==> src/rtl/bram_sweep_pkg.sv <==
// Shared state encoding and sweep-mode constants for the BRAM sweep engine.
package bram_sweep_pkg;

    typedef enum logic [1:0] {
        ST_IDLE  = 2'd0,
        ST_RUN   = 2'd1,
        ST_DRAIN = 2'd2
    } state_e;

    localparam logic MODE_READ = 1'b0;
    localparam logic MODE_FILL = 1'b1;

endpackage

==> src/rtl/bram_sp.sv <==
// Single-port synchronous RAM, read-before-write on a shared address.
// Latency: rdata valid one cycle after addr is presented.
// Backpressure: none; one access accepted every cycle.
module bram_sp #(
    parameter int DATA_W = 4,
    parameter int ADDR_W = 5
) (
    input  logic              clk,
    input  logic              we,
    input  logic [ADDR_W-1:0] addr,
    input  logic [DATA_W-1:0] wdata,
    output logic [DATA_W-1:0] rdata
);

    localparam int DEPTH = 2 ** ADDR_W;

    logic [DATA_W-1:0] mem_q [DEPTH];
    logic [DATA_W-1:0] rdata_q;

    // No reset: contents must survive a reset of the surrounding engine.
    always_ff @(posedge clk) begin
        if (we) begin
            mem_q[addr] <= wdata;
        end
        rdata_q <= mem_q[addr];
    end

    assign rdata = rdata_q;

endmodule

==> src/rtl/bram_sweep.sv <==
// Sweep engine: fills or scans a RAM window, with host access while idle.
// Latency: one access per RUN cycle; read beats appear one cycle after issue.
// Backpressure: none; start and host writes are dropped while busy.
module bram_sweep
    import bram_sweep_pkg::*;
#(
    parameter int DATA_W = 4,
    parameter int ADDR_W = 5
) (
    input  logic              clk,
    input  logic              rst_n,
    input  logic              start,
    input  logic              mode,
    input  logic [ADDR_W-1:0] base_addr,
    input  logic [ADDR_W:0]   len,
    input  logic [DATA_W-1:0] seed,
    input  logic              host_we,
    input  logic [ADDR_W-1:0] host_addr,
    input  logic [DATA_W-1:0] host_wdata,
    output logic [DATA_W-1:0] host_rdata,
    output logic              busy,
    output logic              done,
    output logic              rd_valid,
    output logic [ADDR_W-1:0] rd_addr,
    output logic [DATA_W-1:0] rd_data
);

    state_e            state_q, state_d;
    logic              mode_q, mode_d;
    logic [ADDR_W-1:0] addr_q, addr_d;
    logic [ADDR_W:0]   cnt_q, cnt_d;
    logic [DATA_W-1:0] val_q, val_d;
    logic              done_q, done_d;
    logic              rd_vld_q;
    logic [ADDR_W-1:0] rd_addr_q;
    logic              host_rd_q;
    logic [DATA_W-1:0] host_hold_q;

    logic              ram_we;
    logic [ADDR_W-1:0] ram_addr;
    logic [DATA_W-1:0] ram_wdata;
    logic [DATA_W-1:0] ram_rdata;

    bram_sp #(
        .DATA_W(DATA_W),
        .ADDR_W(ADDR_W)
    ) u_ram (
        .clk  (clk),
        .we   (ram_we),
        .addr (ram_addr),
        .wdata(ram_wdata),
        .rdata(ram_rdata)
    );

    always_comb begin
        state_d   = state_q;
        mode_d    = mode_q;
        addr_d    = addr_q;
        cnt_d     = cnt_q;
        val_d     = val_q;
        done_d    = 1'b0;
        ram_we    = 1'b0;
        ram_addr  = host_addr;
        ram_wdata = host_wdata;
        case (state_q)
            ST_IDLE: begin
                ram_we = host_we;
                if (start) begin
                    if (len == '0) begin
                        done_d = 1'b1;
                    end else begin
                        state_d = ST_RUN;
                        mode_d  = mode;
                        addr_d  = base_addr;
                        cnt_d   = len;
                        val_d   = seed;
                    end
                end
            end
            ST_RUN: begin
                ram_addr  = addr_q;
                ram_wdata = val_q;
                ram_we    = (mode_q == MODE_FILL);
                addr_d    = addr_q + ADDR_W'(1);
                val_d     = val_q + DATA_W'(1);
                cnt_d     = cnt_q - (ADDR_W+1)'(1);
                if (cnt_q == (ADDR_W+1)'(1)) begin
                    // Reads need one extra cycle for the last word to come back.
                    if (mode_q == MODE_FILL) begin
                        state_d = ST_IDLE;
                        done_d  = 1'b1;
                    end else begin
                        state_d = ST_DRAIN;
                    end
                end
            end
            ST_DRAIN: begin
                state_d = ST_IDLE;
                done_d  = 1'b1;
            end
            default: begin
                state_d = ST_IDLE;
            end
        endcase
    end

    always_ff @(posedge clk or negedge rst_n) begin
        if (!rst_n) begin
            state_q     <= ST_IDLE;
            mode_q      <= MODE_READ;
            addr_q      <= '0;
            cnt_q       <= '0;
            val_q       <= '0;
            done_q      <= 1'b0;
            rd_vld_q    <= 1'b0;
            rd_addr_q   <= '0;
            host_rd_q   <= 1'b0;
            host_hold_q <= '0;
        end else begin
            state_q     <= state_d;
            mode_q      <= mode_d;
            addr_q      <= addr_d;
            cnt_q       <= cnt_d;
            val_q       <= val_d;
            done_q      <= done_d;
            rd_vld_q    <= (state_q == ST_RUN) && (mode_q == MODE_READ);
            if (state_q == ST_RUN) begin
                rd_addr_q <= addr_q;
            end
            host_rd_q   <= (state_q == ST_IDLE);
            host_hold_q <= host_rdata;
        end
    end

    // RAM output is only meaningful for the host after an idle-cycle access.
    assign host_rdata = (state_q == ST_IDLE && host_rd_q) ? ram_rdata : host_hold_q;
    assign busy       = (state_q != ST_IDLE);
    assign done       = done_q;
    assign rd_valid   = rd_vld_q;
    assign rd_addr    = rd_addr_q;
    assign rd_data    = rd_vld_q ? ram_rdata : '0;

endmodule

==> config.mk <==
export PLATFORM = ihp-sg13g2
export DESIGN_NAME = bram_sweep
export DESIGN_NICKNAME = d
export VERILOG_FILES = /design/src/rtl/bram_sweep_pkg.sv /design/src/rtl/bram_sp.sv /design/src/rtl/bram_sweep.sv
export SDC_FILE = /design/constraint.sdc
export NUM_CORES = 1
export LEC_CHECK = 0
export ABC_AREA = 1
export BUFFER_PORTS_ARGS = -buffer_cell sg13g2_buf_2
export CAP_MARGIN = 10
export CORE_ASPECT_RATIO = 2
export CORE_MARGIN = 24
export CORE_UTILIZATION = 55
export CTS_CLUSTER_DIAMETER = 40
export DETAILED_ROUTE_END_ITERATION = 10
export PLACE_DENSITY_LB_ADDON = 0.2
export SLEW_MARGIN = 20
export SYNTH_ARGS = -nofsm -noshare
export SYNTH_HDL_FRONTEND = slang
export SYNTH_HIERARCHICAL = 1
export SYNTH_SLANG_ARGS = --single-unit
==> constraint.sdc <==
create_clock -name clk -period 1.5 [get_ports clk]
set_input_delay 0.15 -clock clk [delete_from_list [all_inputs] [get_ports clk]]
set_output_delay 0.15 -clock clk [all_outputs]
set_load 0.01 [all_outputs]
==> ihp-sg13g2_excerpts/config.mk <==
# From ihp-sg13g2/config.mk (excerpt)
# A value set with ?= is a default, which the design's own settings replace.
export DONT_USE_CELLS += \
sg13g2_lgcp_1 \
sg13g2_sighold \
sg13g2_slgcp_1 \
sg13g2_dfrbp_2
export IO_PLACER_V ?= Metal2
export IO_PLACER_H ?= Metal3
export CORE_MARGIN ?= 17.5
export PLACE_DENSITY ?= 0.65
export MIN_ROUTING_LAYER    ?= Metal2
export MAX_ROUTING_LAYER    ?= Metal5
==> ihp-sg13g2_excerpts/tech.lef <==
# From ihp-sg13g2/lef/sg13g2_tech.lef (excerpt)
LAYER Metal2
  TYPE ROUTING ;
  DIRECTION VERTICAL ;
  PITCH 0.48 ;
  WIDTH 0.20 ;
END Metal2
LAYER Metal3
  TYPE ROUTING ;
  DIRECTION HORIZONTAL ;
  PITCH 0.42 ;
  WIDTH 0.20 ;
END Metal3
LAYER Metal4
  TYPE ROUTING ;
  DIRECTION VERTICAL ;
  PITCH 0.48 ;
  WIDTH 0.20 ;
END Metal4
LAYER Metal5
  TYPE ROUTING ;
  DIRECTION HORIZONTAL ;
  PITCH 0.42 ;
  WIDTH 0.20 ;
END Metal5
# From ihp-sg13g2/lef/sg13g2_stdcell.lef (excerpt)
SITE CoreSite
  CLASS CORE ;
  SIZE 0.48 BY 3.78 ;
END CoreSite
==> ihp-sg13g2_excerpts/setRC.tcl <==
# From ihp-sg13g2/setRC.tcl (excerpt)
# kohm/um and pF/um, for estimates until the routed wires are extracted.
set_layer_rc -layer Metal2 -resistance 2.53519E-03 -capacitance 1.69121E-04
set_layer_rc -layer Metal3 -resistance 1.54329E-03 -capacitance 1.82832E-04
set_layer_rc -layer Metal4 -resistance 6.31424E-04 -capacitance 1.66454E-04
set_layer_rc -layer Metal5 -resistance 6.84051E-04 -capacitance 8.57431E-05
set_wire_rc -signal -resistance 2.07259E-03 -capacitance 1.73072E-04
set_wire_rc -clock -resistance 2.48603E-03 -capacitance 1.44812E-04
==> ihp-sg13g2_excerpts/cells.lib <==
/* Parts of the Liberty data used for synthesis and timing (excerpt, values as in the source). It
   holds, for a selection of cell families, the type with the most instances after synthesis (run
   1). Some cells of the worst setup path after synthesis (run 1) are included. Some of that path's
   arcs have their delay table, in full. Everything else is left out. */
/* ihp-sg13g2/lib/sg13g2_stdcell_typ_1p20V_25C.lib */
library (sg13g2_stdcell_typ_1p20V_25C) {
  delay_model : table_lookup;
  capacitive_load_unit (1,pf);
  leakage_power_unit : "1pW";
  time_unit : "1ns";
  voltage_unit : "1V";
  input_threshold_pct_fall : 50;
  input_threshold_pct_rise : 50;
  nom_temperature : 25;
  nom_voltage : 1.2;
  output_threshold_pct_fall : 50;
  output_threshold_pct_rise : 50;
  slew_lower_threshold_pct_fall : 20;
  slew_lower_threshold_pct_rise : 20;
  slew_upper_threshold_pct_fall : 80;
  slew_upper_threshold_pct_rise : 80;
  operating_conditions (sg13g2_stdcell_typ_1p20V_25C) {
    process : 1;
    temperature : 25;
    voltage : 1.2;
  }
  lu_table_template (TIMING_DELAY_7x7ds1) {
    variable_1 : input_net_transition;
    variable_2 : total_output_net_capacitance;
  }
  cell (sg13g2_dfrbpq_1) {
    area : 48.9888;
    cell_leakage_power : 510.516;
    pin (Q) {
      direction : "output";
      function : "IQ";
      timing () {
        related_pin : "CLK";
        timing_sense : non_unate;
        timing_type : rising_edge;
        cell_fall (TIMING_DELAY_7x7ds1) {
          index_1 ("0.0186, 0.0966, 0.174, 0.3294, 0.6408, 1.263, 2.5074");
          index_2 ("0.001, 0.0234, 0.039, 0.0648, 0.108, 0.18, 0.3");
          values ( \
            "0.154285, 0.209118, 0.243731, 0.300859, 0.396453, 0.555453, 0.820278", \
            "0.191894, 0.246853, 0.281603, 0.338701, 0.434144, 0.593605, 0.857955", \
            "0.217177, 0.272107, 0.306819, 0.363899, 0.459339, 0.618299, 0.883161", \
            "0.253708, 0.308658, 0.343414, 0.400468, 0.495945, 0.654813, 0.919667", \
            "0.304544, 0.359502, 0.394272, 0.451322, 0.546755, 0.705678, 0.97054", \
            "0.373717, 0.428682, 0.463415, 0.520528, 0.615938, 0.774976, 1.03977", \
            "0.460282, 0.51517, 0.549932, 0.607023, 0.702482, 0.861511, 1.12629" \
          );
        }
      }
    }
    pin (CLK) {
      direction : "input";
      capacitance : 0.00276968;
    }
    pin (D) {
      direction : "input";
      capacitance : 0.00141962;
    }
    pin (RESET_B) {
      direction : "input";
      capacitance : 0.00508666;
    }
    ff (IQ,IQN) {
      clear : "RESET_B'";
      clocked_on : "CLK";
      next_state : "D";
    }
  }
  cell (sg13g2_inv_1) {
    area : 5.4432;
    cell_leakage_power : 63.0032;
    pin (Y) {
      direction : "output";
      function : "!(A)";
      timing () {
        related_pin : "A";
        timing_sense : negative_unate;
        timing_type : combinational;
        cell_rise (TIMING_DELAY_7x7ds1) {
          index_1 ("0.0186, 0.0966, 0.174, 0.3294, 0.6408, 1.263, 2.5074");
          index_2 ("0.001, 0.0234, 0.039, 0.0648, 0.108, 0.18, 0.3");
          values ( \
            "0.0205647, 0.0848969, 0.128137, 0.199515, 0.318905, 0.518173, 0.849492", \
            "0.0398334, 0.127379, 0.172342, 0.243951, 0.363448, 0.563548, 0.894211", \
            "0.0494593, 0.16103, 0.211237, 0.285953, 0.405855, 0.604919, 0.93662", \
            "0.06145, 0.213087, 0.276414, 0.363301, 0.491278, 0.693125, 1.02497", \
            "0.0755205, 0.288689, 0.374069, 0.487653, 0.64212, 0.86334, 1.20383", \
            "0.0904964, 0.386189, 0.508826, 0.663145, 0.869187, 1.1435, 1.52963", \
            "0.103076, 0.507299, 0.680755, 0.904929, 1.19043, 1.56201, 2.05537" \
          );
        }
      }
    }
    pin (A) {
      direction : "input";
      capacitance : 0.00286745;
    }
  }
  cell (sg13g2_nand2_1) {
    area : 7.2576;
    cell_leakage_power : 81.2456;
    pin (Y) {
      direction : "output";
      function : "!(A*B)";
    }
    pin (A) {
      direction : "input";
      capacitance : 0.00288593;
    }
    pin (B) {
      direction : "input";
      capacitance : 0.00297812;
    }
  }
  cell (sg13g2_nor2b_1) {
    area : 9.072;
    cell_leakage_power : 130.258;
    pin (Y) {
      direction : "output";
      function : "!(A+!B_N)";
    }
    pin (A) {
      direction : "input";
      capacitance : 0.00292348;
    }
    pin (B_N) {
      direction : "input";
      capacitance : 0.00226593;
    }
  }
  cell (sg13g2_o21ai_1) {
    area : 9.072;
    cell_leakage_power : 126.64;
    pin (Y) {
      direction : "output";
      function : "!((A1+A2)*B1)";
    }
    pin (A1) {
      direction : "input";
      capacitance : 0.00337155;
    }
    pin (A2) {
      direction : "input";
      capacitance : 0.0033406;
    }
    pin (B1) {
      direction : "input";
      capacitance : 0.00320963;
    }
  }
}
# Use of the excerpt's cells after synthesis (run 1)
# synth_cell_usage
cell_type	count	area_um2
nand2_1	261	1894.2
dfrbpq_1	162	7936.2
o21ai_1	155	1406.2
nor2b_1	126	1143.1
inv_1	43	234.1
other types (19)	240	2235.3
all cells	987	14849.0

# Worst setup path after synthesis (run 1), arc by arc
# No wires, ideal clock.
# synth_path_start
kind	register to register
launch_clock_arrival_ns	0.0000
# synth_arcs
cell_type	pins	edges	in_slew_ns	load_pF	arc_delay_ns
dfrbpq_1	CLK to Q	rise to fall	0.0000	0.0087	0.1642
inv_1	A to Y	fall to rise	0.0367	0.0090	0.0499
nand2_2	A to Y	rise to fall	0.0473	0.0188	0.0775
inv_1	A to Y	fall to rise	0.0708	0.0053	0.0489
buf_2	A to X	rise to rise	0.0399	0.0306	0.1118
buf_2	A to X	rise to rise	0.0730	0.0339	0.1330
nand2_1	A to Y	rise to fall	0.0798	0.0062	0.0734
o21ai_1	B1 to Y	fall to rise	0.0577	0.0149	0.0924
inv_1	A to Y	rise to fall	0.1828	0.0117	0.1007
nor3_1	C to Y	fall to rise	0.0723	0.0023	0.0839
buf_1	A to X	rise to rise	0.0770	0.0359	0.1758
nand2_2	B to Y	rise to fall	0.1544	0.0240	0.1308
o21ai_1	A2 to Y	fall to rise	0.0947	0.0014	0.0902
# synth_path_end
t_arrival_ns	1.3325
t_required_ns	1.3704
slack_ns	0.0379

==> impl_metrics.py, run 1 <==
metrics = {
    "outcome": {
        "status": "complete, but fails checks",
        "violations": "fanout limit",
    },
    "worst_setup_path": {
        "critPathKind": "reg2reg",
        "cp.required_ps": 1730,
        "reg2reg_depth": 13,
        "r2r-start": "state_q[1]$_DFFE_PN0P_",
        "endpoint_kind": "flop",
        "r2r_slack_ps": 40,
        "reg2reg_to": "u_ram/mem_q[0][2]$_DFFE_PP_",
        "cp_max_fo": 8,
        "critical_path_arrival_ps": 1690,
        "startpoint": "state_q[1]$_DFFE_PN0P_",
        "crit_path_start_kind": "flop",
    },
    "placement": {
        "dp_cells": 1222,
        "portBuffers": 44,
        "postPlaceCellArea_um2": 16860,
        "dp_slack_ps": -66.24,
        "dp_hpwl_um": 22740,
        "gp_congestion": 0.4917,
    },
    "pwr": {
        "pwr_density_cell_nw_per_um2": 1100,
        "pwr-share-seq": 0.430,
        "pwr-share-comb": 0.349,
        "p_sw_mw": 6.052,
        "peakVddDrop_mv": 20.02,
        "p_clk_frac": 0.221,
        "p_leak_nw": 577.6,
        "p_int_mw": 14.77,
        "netSwitchingFraction": 0.2907,
    },
    "synthesis": {
        "ys_top_cells_by_area": "dfrbpq_1 53%, nand2_1 13%, o21ai_1 9.5%",
        "yosysWarnings": 4,
        "seq_area_frac_synth": 0.5345,
        "yosysMostFrequentCell": "nand2_1",
        "yosysTopAreaCellShare": 0.5345,
        "synth_cell_types": 24,
        "yosysTopAreaCell": "dfrbpq_1",
        "syn_area_um2": 14850,
        "synth_top_flop_cell": "dfrbpq_1",
        "synth_area_per_cell_um2": 15.04,
        "synth.top_cells.by_count": "261 x nand2_1, 162 x dfrbpq_1, 155 x o21ai_1",
        "syn_inst": 987,
        "ys_ff_latch": 162,
    },
    "finish": {
        "final_net_count": 1329,
        "n_antenna_cell": 0,
        "syn2layout_area_growth_pct": 27.46,
        "fin_area_um2": 18930,
        "fin_cells": 1300,
        "drive_above_1_share": 0.1846,
    },
    "hold_path": {
        "hold_depth": 3,
        "min_to": "cnt_q[5]$_DFFE_PN0P_",
        "min-delay-start": "len[5]",
        "hp-class": "in2reg",
    },
    "global_routing": {
        "grt_pass1_wl_um": 46300,
        "grt_use_total": 0.08942,
        "grt_pass1_vias": 6950,
        "grt_max_degree": 17,
        "antenna_found_initial": 0,
        "overflow": 0,
    },
    "drt": {
        "vias": 7239,
        "firstDrtPassIters": 4,
        "totalWireLength_um": 30420,
        "wl_metal3_um": 10760,
        "drc": 0,
        "drt-initial-drc-count": 342,
        "dr_wl_metal4_um": 1911,
        "wl_metal2_um": 17740,
        "wire_per_inst_um": 23.40,
        "viasPerCell": 5.568,
        "ant_nets": 0,
    },
    "timing": {
        "slew_headroom": 0.9083,
        "fmax_mhz": 683.7,
        "final_max_slew_viol_count": 0,
        "holdWs_ps": 37.38,
        "rsz0062_at_grt": "yes",
        "finalHoldViolations": 0,
        "fin_crit_ps": 1463,
        "fin_crit_sh": 0.9751,
        "fin_worst_skew_ps": 7.959,
        "drv_fanout": 1,
        "tightest_slew_ps": 229.8,
        "setup_ws_ps": 37.39,
        "finalSetupViolCount": 0,
        "setup_tns_ps": 0,
    },
    "cts": {
        "clock_latency_ps": 370,
        "clk_pin_slew_ps": 30,
        "clock_sinks": 162,
        "cts_tree": "done",
        "numCtsBuffers": 49,
        "root_buffer": "buf_8",
        "h-tree-depth": 5,
        "clockBufferDepth": 3,
    },
    "floorplanning": {
        "die_x_um": 164.2,
        "core.rowCount": 60,
        "coreArea_um2": 26350,
        "fp.dieH_um": 280.4,
        "tapCellCount": 0,
        "start_util": 0.5636,
        "top_level_ports": 45,
        "die-area_um2": 46030,
    },
    "job": {
        "cap_violations": 0,
    },
}
[area by class of cell]
| type | instances | area [µm²] |
|---|---|---|
| Tie cell | 132 | 958.0 |
| Clock buffer | 49 | 1504 |
| Clock inverter | 2 | 10.89 |
| Timing Repair Buffer | 176 | 1969 |
| Inverter | 45 | 270.3 |
| Sequential cell | 162 | 7936 |
| Multi-Input combinational cell | 734 | 6278 |
| Fill cell | 1308 | 7419 |
[worst max-delay path, cell delays in order (launching register included)]
cell and delay (ps):
dfrbpq_1 180, inv_2 40, nand2_2 60, inv_4 50, buf_8 70, o21ai_1 60
buf_2 110, inv_4 40, nand2_2 140, buf_1 120, nor2_2 90, buf_8 110
nand2_2 130, o21ai_1 130
[what timing repair did]
item	4_1_cts	5_1_grt
pin swaps	4	26
hold buffers	2	0
endpoints found under the setup margin	115	135
endpoints found under the hold margin	4	0
resized for setup	20	43
setup buffers	5	21
[metal layers]
layer | vias up | share of wire | GRT usage
Metal5 | - | 0.000099 | 0
Metal4 | 2 | 0.063 | 0.008621
Metal2 | 3254 | 0.58 | 0.2537
Metal1 | 3768 | - | -
Metal3 | 215 | 0.35 | 0.1120
[power groups by stage]
stage	sequential, mW	clock, mW	combinational [mW]
after floorplan	8.81	0	4.14
after global placement	8.95	0	6.46
after detailed placement	8.99	0	6.56
after CTS	8.95	4.62	6.92
after global routing	9.09	4.81	7.96
final	8.95	4.59	7.28
[sequential cells by signal (all words and copies together) (netlist names)]
signal / cells
host_hold_q: 4
done: 1
rd_addr: 5
val_q: 4
host_rd_q: 1
cnt_q: 6
rd_valid: 1
u_ram/mem_q: 128
state_q: 2
u_ram/rdata: 4
addr_q: 5
mode_q: 1
[worst max-delay path by stage]
stage / to / slack [ps] / cells past startpoint
CTS: u_ram/rdata[1]$_DFF_P_ / 10 / 17
finish: u_ram/mem_q[0][2]$_DFFE_PP_ / 40 / 13
global placement: u_ram/rdata[3]$_DFF_P_ / -40 / 15
floorplan: u_ram/mem_q[10][0]$_DFFE_PP_ / 40 / 12
global route: u_ram/rdata[3]$_DFF_P_ / -80 / 17
detailed placement: u_ram/mem_q[14][2]$_DFFE_PP_ / -70 / 11
[cells in the final DEF, fill, tap and decap left out, types with 3 or more instances in the layout]
cell type and count:
o21ai_1 155, inv_1 39, nor2_2 15, nand2_1 251
buf_1 59, buf_4 16, nand2_2 49, nor2_1 75
buf_8 59, nand3_1 23, inv_2 5, a21o_1 3
inv_4 3, nor2b_1 124, nor3_1 12, nand2b_1 4
buf_16 16, mux2_1 5, dfrbpq_1 162, buf_2 73
a21oi_1 10, tiehi 132
[per-stage QoR]
step	total power [mW]	util
global placement	15.41	0.6399
CTS	20.49	0.7052
finish	20.82	0.7184
global route	21.86	0.7184
floorplan	12.94	-
detailed placement	15.55	0.6399
[kinds of logic (layout without fill, tap and decap cells)]
kind of cell / after synthesis / after routing / synth area share
compound gates: 168 / 168 / 0.1034
xor+xnor: 2 / 2 / 0.001955
buf+inv: 90 / 272 / 0.04888
flops: 162 / 162 / 0.5345
mux: 5 / 5 / 0.006109
other cells: 1 / 132 / 0.0004888
simple gates: 559 / 559 / 0.3047
Note: power is estimated with default switching activity, not from simulation.
==> inputs of run 2 (changes only) <==
==> constraint.sdc (replaced) <==
create_clock -name clk -period 1.5 [get_ports clk]
set_input_delay 0.3 -clock clk [delete_from_list [all_inputs] [get_ports clk]]
set_output_delay 0.3 -clock clk [all_outputs]
set_load 0.01 [all_outputs]
==> impl_metrics.py, run 2 (synthesized netlist as in run 1, its figures left out) <==
metrics = {
    "outcome": {
        "status": "complete, but fails checks",
        "violations": "fanout limit",
    },
    "drt": {
        "drt-initial-drc-count": 638,
        "firstDrtPassIters": 5,
        "vias": 7470,
        "viasPerCell": 5.715,
        "ant_nets": 0,
        "drc": 0,
        "wire_per_inst_um": 24.50,
        "totalWireLength_um": 32020,
    },
    "finish": {
        "top_regs": "u_ram/mem_q x128, cnt_q x6",
        "layout_common_cells": "237 x nand2_1, 161 x dfrbpq_1, 155 x o21ai_1",
        "final_util": 0.7272,
        "top_register": "u_ram/mem_q",
        "drive_above_1_share": 0.2119,
        "final_net_count": 1336,
        "layout_commonest_cell": "nand2_1",
        "largest_reg_flops": 128,
        "syn2layout_area_growth_pct": 29.02,
        "fin_area_um2": 19160,
        "n_antenna_cell": 0,
    },
    "worst_setup_path": {
        "critPathKind": "reg2reg",
        "reg2reg_depth": 11,
        "endpoint_kind": "flop",
        "r2r-start": "state_q[1]$_DFFE_PN0P_",
        "cp.required_ps": 1730,
        "reg2reg_to": "u_ram/mem_q[14][1]$_DFFE_PP_",
        "cp_max_fo": 8,
        "r2r_slack_ps": 30,
        "crit_path_start_kind": "flop",
        "critical_path_arrival_ps": 1700,
    },
    "pwr": {
        "p_leak_nw": 577.9,
        "total_power_mw": 21.29,
        "pwr_density_cell_nw_per_um2": 1111,
        "peakVddDrop_mv": 24.42,
    },
    "floorplanning": {
        "coreArea_um2": 26350,
        "tapCellCount": 0,
        "die-area_um2": 46030,
        "top_level_ports": 45,
        "fp.dieH_um": 280.4,
        "core.rowCount": 60,
        "die_x_um": 164.2,
        "start_util": 0.5636,
    },
    "placement": {
        "dp_hpwl_um": 23470,
        "postPlaceCellArea_um2": 16730,
        "portBuffers": 44,
        "dp_slack_ps": -160.2,
        "gp_congestion": 0.4897,
    },
    "hold_path": {
        "hp-class": "in2reg",
        "min_to": "mode_q$_DFFE_PN0P_",
        "min-delay-start": "mode",
        "hold_depth": 3,
    },
    "global_routing": {
        "overflow": 0,
        "grt_pass1_vias": 6924,
        "antenna_found_initial": 0,
        "grt_use_total": 0.09234,
        "grt_pass1_wl_um": 47210,
        "grt_max_degree": 17,
    },
    "timing": {
        "fin_crit_ps": 1471,
        "tightest_slew_ps": 233.9,
        "finalHoldViolations": 0,
        "final_max_slew_viol_count": 0,
        "finalSetupViolCount": 0,
        "fmax_mhz": 679.9,
        "setup_ws_ps": 29.10,
        "rsz0062_at_grt": "yes",
        "fin_worst_skew_ps": 10.46,
        "drv_fanout": 1,
        "slew_headroom": 0.9067,
        "fin_crit_sh": 0.9806,
    },
    "cts": {
        "cts_tree": "done",
        "clock_latency_ps": 370,
        "clk_pin_slew_ps": 30,
        "clock_sinks": 162,
        "h-tree-depth": 5,
        "clockBufferDepth": 3,
        "cts_hold_buffers": 0,
        "numCtsBuffers": 49,
        "root_buffer": "buf_8",
    },
    "job": {
        "cap_violations": 0,
    },
}
## run 2: power by group
group	switching (mW)	internal, mW
clock	1.45	3.16
combinational	4.23	3.44
sequential	0.640	8.36
total	6.32	15.0
## run 2: critical path: stages (launching register included)
cell and delay (ps):
dfrbpq_1 180, inv_2 40, nand2_2 70, inv_4 50
buf_2 120, nand2_1 90, o21ai_1 110, inv_2 110
nor3_1 140, buf_4 160, nand2_2 130, o21ai_1 140
## run 2: layout make-up
| type | instances | area, µm² |
|---|---|---|
| sequential | 162 | 7938 |
| clock inverter | 2 | 10.89 |
| inverter | 45 | 263.1 |
| multi-input combinational | 734 | 6412 |
| tie | 132 | 958.0 |
| fill | 1234 | 7187 |
| clock buffer | 49 | 1504 |
| timing repair buffer | 183 | 2072 |
## run 2: routing by layer
metal / routed length (µm) / GRT usage
Metal4: 2570 / 0.006368
Metal2: 18470 / 0.2685
Metal5: 46 / 0
Metal3: 10930 / 0.1125
## run 2: what timing repair did
item                       4_1_cts  5_1_grt
pin swaps                        8       27
gates resized for setup         21       95
setup buffers                   10       33
setup endpoints to repair      130      136
## run 2: how the worst max path moves through the flow
stage | start | endpoint | slack (ps) | depth (start not counted)
after detailed placement | host_addr[1] | u_ram/rdata[0]$_DFF_P_ | -160 | 13
after global routing | state_q[1]$_DFFE_PN0P_ | u_ram/mem_q[9][3]$_DFFE_PP_ | -90 | 12
after CTS | state_q[1]$_DFFE_PN0P_ | u_ram/mem_q[17][2]$_DFFE_PP_ | 0.2 | 12
after global placement | host_addr[1] | u_ram/rdata[2]$_DFF_P_ | -120 | 13
final | state_q[1]$_DFFE_PN0P_ | u_ram/mem_q[14][1]$_DFFE_PP_ | 30 | 11
after floorplan | state_q[1]$_DFFE_PN0P_ | u_ram/mem_q[10][0]$_DFFE_PP_ | 40 | 12
## run 2: stage by stage
stage                     setup TNS (ps)  hold slack [ps]  std cells
after floorplan                        0            253.9       1118
after global placement             -5884            275.3       1213
after detailed placement          -10340            278.7       1213
after CTS                              0            91.04       1274
after global routing               -4103            92.05       1307
final                                  0            112.6       1307
==> inputs of run 3 (changes only) <==
Settings changed: CORE_UTILIZATION 55 to 56, CTS_BUF_LIST from default to sg13g2_buf_2 sg13g2_buf_4 sg13g2_buf_8, SETUP_SLACK_MARGIN from default to 0.15.
==> impl_metrics.py, run 3 (synthesized netlist as in run 1, its figures left out) <==
metrics = {
    "timing": {
        "finalHoldViolations": 0,
        "fin_crit_sh": 1.078,
        "final_max_slew_viol_count": 0,
        "fin_worst_skew_ps": 8.747,
        "setup_tns_ps": -805.4,
        "slew_headroom": 0.8725,
        "fmax_mhz": 618.4,
        "drv_fanout": 1,
        "tightest_slew_ps": 319.8,
        "rsz0062_at_grt": "yes",
        "setup_ws_ps": -117.1,
        "finalSetupViolCount": 33,
        "fin_crit_ps": 1617,
        "holdWs_ps": 169.4,
    },
    "worst_setup_path": {
        "worstPathCellList": "inv_4, nand2_2, inv_4, nand2_2, buf_2, buf_8, buf_8, buf_1, buf_1, buf_1, buf_1, buf_2, buf_2, buf_1, buf_2, buf_1, buf_2, buf_1, buf_1, o21ai_1",
        "endpoint_kind": "flop",
        "reg2reg_to": "rd_addr[1]$_DFFE_PN0P_",
        "cp.required_ps": 1670,
        "critPathKind": "reg2reg",
        "cp_max_fo": 5,
        "slowest_stage": "dfrbpq_2",
        "crit_path_start_kind": "flop",
        "cp_top_family": "buffers and inverters",
        "reg2reg_depth": 20,
        "r2r_slack_ps": -120,
        "r2r-start": "state_q[1]$_DFFE_PN0P_",
        "path_buf_inv": 17,
        "cpMostUsedCell": "buf_1",
        "max_stage_delay_ps": 190,
        "critical_path_arrival_ps": 1780,
    },
    "cts": {
        "cts_tree": "done",
        "clk_pin_slew_ps": 30,
        "clock_sinks": 162,
        "root_buffer": "buf_8",
        "clockBufferDepth": 3,
        "cts_hold_buffers": 0,
        "clock_latency_ps": 310,
        "h-tree-depth": 5,
        "numCtsBuffers": 49,
    },
    "global_routing": {
        "grt_use_total": 0.09372,
        "grt_pass1_wl_um": 47590,
        "use_metal2": 0.2581,
        "grt_max_degree": 17,
        "grt_pass1_vias": 7221,
        "metal3_usage": 0.1191,
        "antenna_found_initial": 0,
        "overflow": 0,
        "gr-usage-metal4": 0.01459,
        "busiest_layer": "Metal2",
    },
    "drt": {
        "dr_wl_metal4_um": 3286,
        "wl_metal2_um": 17480,
        "wl_metal3_um": 11580,
        "drc": 0,
        "wire_per_inst_um": 24.36,
        "totalWireLength_um": 32370,
        "firstDrtPassIters": 4,
        "ant_nets": 0,
        "vias": 7623,
        "drt-initial-drc-count": 526,
        "viasPerCell": 5.736,
    },
    "placement": {
        "dp_hpwl_um": 22630,
        "portBuffers": 44,
        "gp_congestion": 0.5206,
        "dp_slack_ps": -121.6,
    },
    "pwr": {
        "peakVddDrop_mv": 26.91,
        "pwr_density_cell_nw_per_um2": 1089,
        "total_power_mw": 20.72,
        "p_leak_nw": 563.4,
    },
    "outcome": {
        "status": "complete, but fails checks",
        "violations": "fanout limit, setup timing",
    },
    "hold_path": {
        "min-delay-start": "mode",
        "hold_depth": 3,
        "min_to": "mode_q$_DFFE_PN0P_",
        "hp-class": "in2reg",
    },
    "finish": {
        "top_register": "u_ram/mem_q",
        "n_antenna_cell": 0,
        "layout_common_cells": "241 x nand2_1, 161 x dfrbpq_1, 155 x o21ai_1",
        "fillers": 1217,
        "layout_commonest_cell": "nand2_1",
        "final_net_count": 1357,
        "drive_above_1_share": 0.2002,
        "syn2layout_area_growth_pct": 28.10,
        "final_util": 0.7311,
        "largest_reg_flops": 128,
        "top_regs": "u_ram/mem_q x128, cnt_q x6",
    },
    "floorplanning": {
        "tapCellCount": 0,
        "top_level_ports": 45,
        "fp.dieH_um": 278.3,
        "start_util": 0.5707,
        "die_x_um": 163.1,
        "core.rowCount": 60,
        "die-area_um2": 45400,
        "coreArea_um2": 26020,
    },
    "job": {
        "cap_violations": 0,
    },
}
==> run 3: metrics by stage <==
step           instances  area (µm²)
2_1_floorplan       1118       15890
4_1_cts             1313       18700
5_1_grt             1329       19020
3_3_place_gp        1224       16910
6_report            1329       19020
3_5_place_dp        1224       16910
==> run 3: area by class of cell <==
type	count	area [µm²]	share of cell area
Multi-Input combinational cell	734	6369	0.3348
Clock buffer	50	1165	0.06124
Clock inverter	2	10.89	0.0005723
Timing Repair Buffer	204	2312	0.1215
Tie cell	132	958.0	0.05036
Sequential cell	162	7938	0.4173
Inverter	45	270.3	0.01421
==> run 3: worst register-to-register path: stages (launching register included) <==
cell and delay, ps:
dfrbpq_2 190, inv_4 30, nand2_2 60, inv_4 50, nand2_2 50, buf_2 90, buf_8 70, buf_8 70
buf_1 60, buf_1 70, buf_1 60, buf_1 70, buf_2 90, buf_2 80, buf_1 60, buf_2 70
buf_1 60, buf_2 70, buf_1 70, buf_1 70, o21ai_1 40
==> run 3: what timing repair did <==
action,CTS,global route
endpoints found under the hold margin,0,0
pin swaps,35,32
setup buffers,37,16
resized for setup,61,43
setup endpoints to repair,136,143
==> run 3: worst max-delay path by stage <==
stage	from	to	slack, ps	cells past startpoint
final	state_q[1]$_DFFE_PN0P_	rd_addr[1]$_DFFE_PN0P_	-120	20
after floorplan	state_q[1]$_DFFE_PN0P_	u_ram/mem_q[3][0]$_DFFE_PP_	120	13
after global placement	host_addr[0]	u_ram/rdata[3]$_DFF_P_	-110	15
after detailed placement	host_addr[0]	u_ram/rdata[3]$_DFF_P_	-120	15
after global routing	state_q[1]$_DFFE_PN0P_	rd_addr[1]$_DFFE_PN0P_	-180	20
after CTS	state_q[1]$_DFFE_PN0P_	u_ram/mem_q[0][2]$_DFFE_PP_	80	13
==> run 3: layer usage <==
metal	part of all wire	up-vias
Metal5	0.00077	-
Metal4	0.10	2
Metal3	0.36	338
Metal2	0.54	3453
Metal1	-	3830
==> run 3: report_power, final <==
part / internal, mW / total [mW] / switching [mW]
combinational: 3.70 / 7.99 / 4.30
sequential: 8.36 / 9.00 / 0.641
clock: 2.41 / 3.73 / 1.33
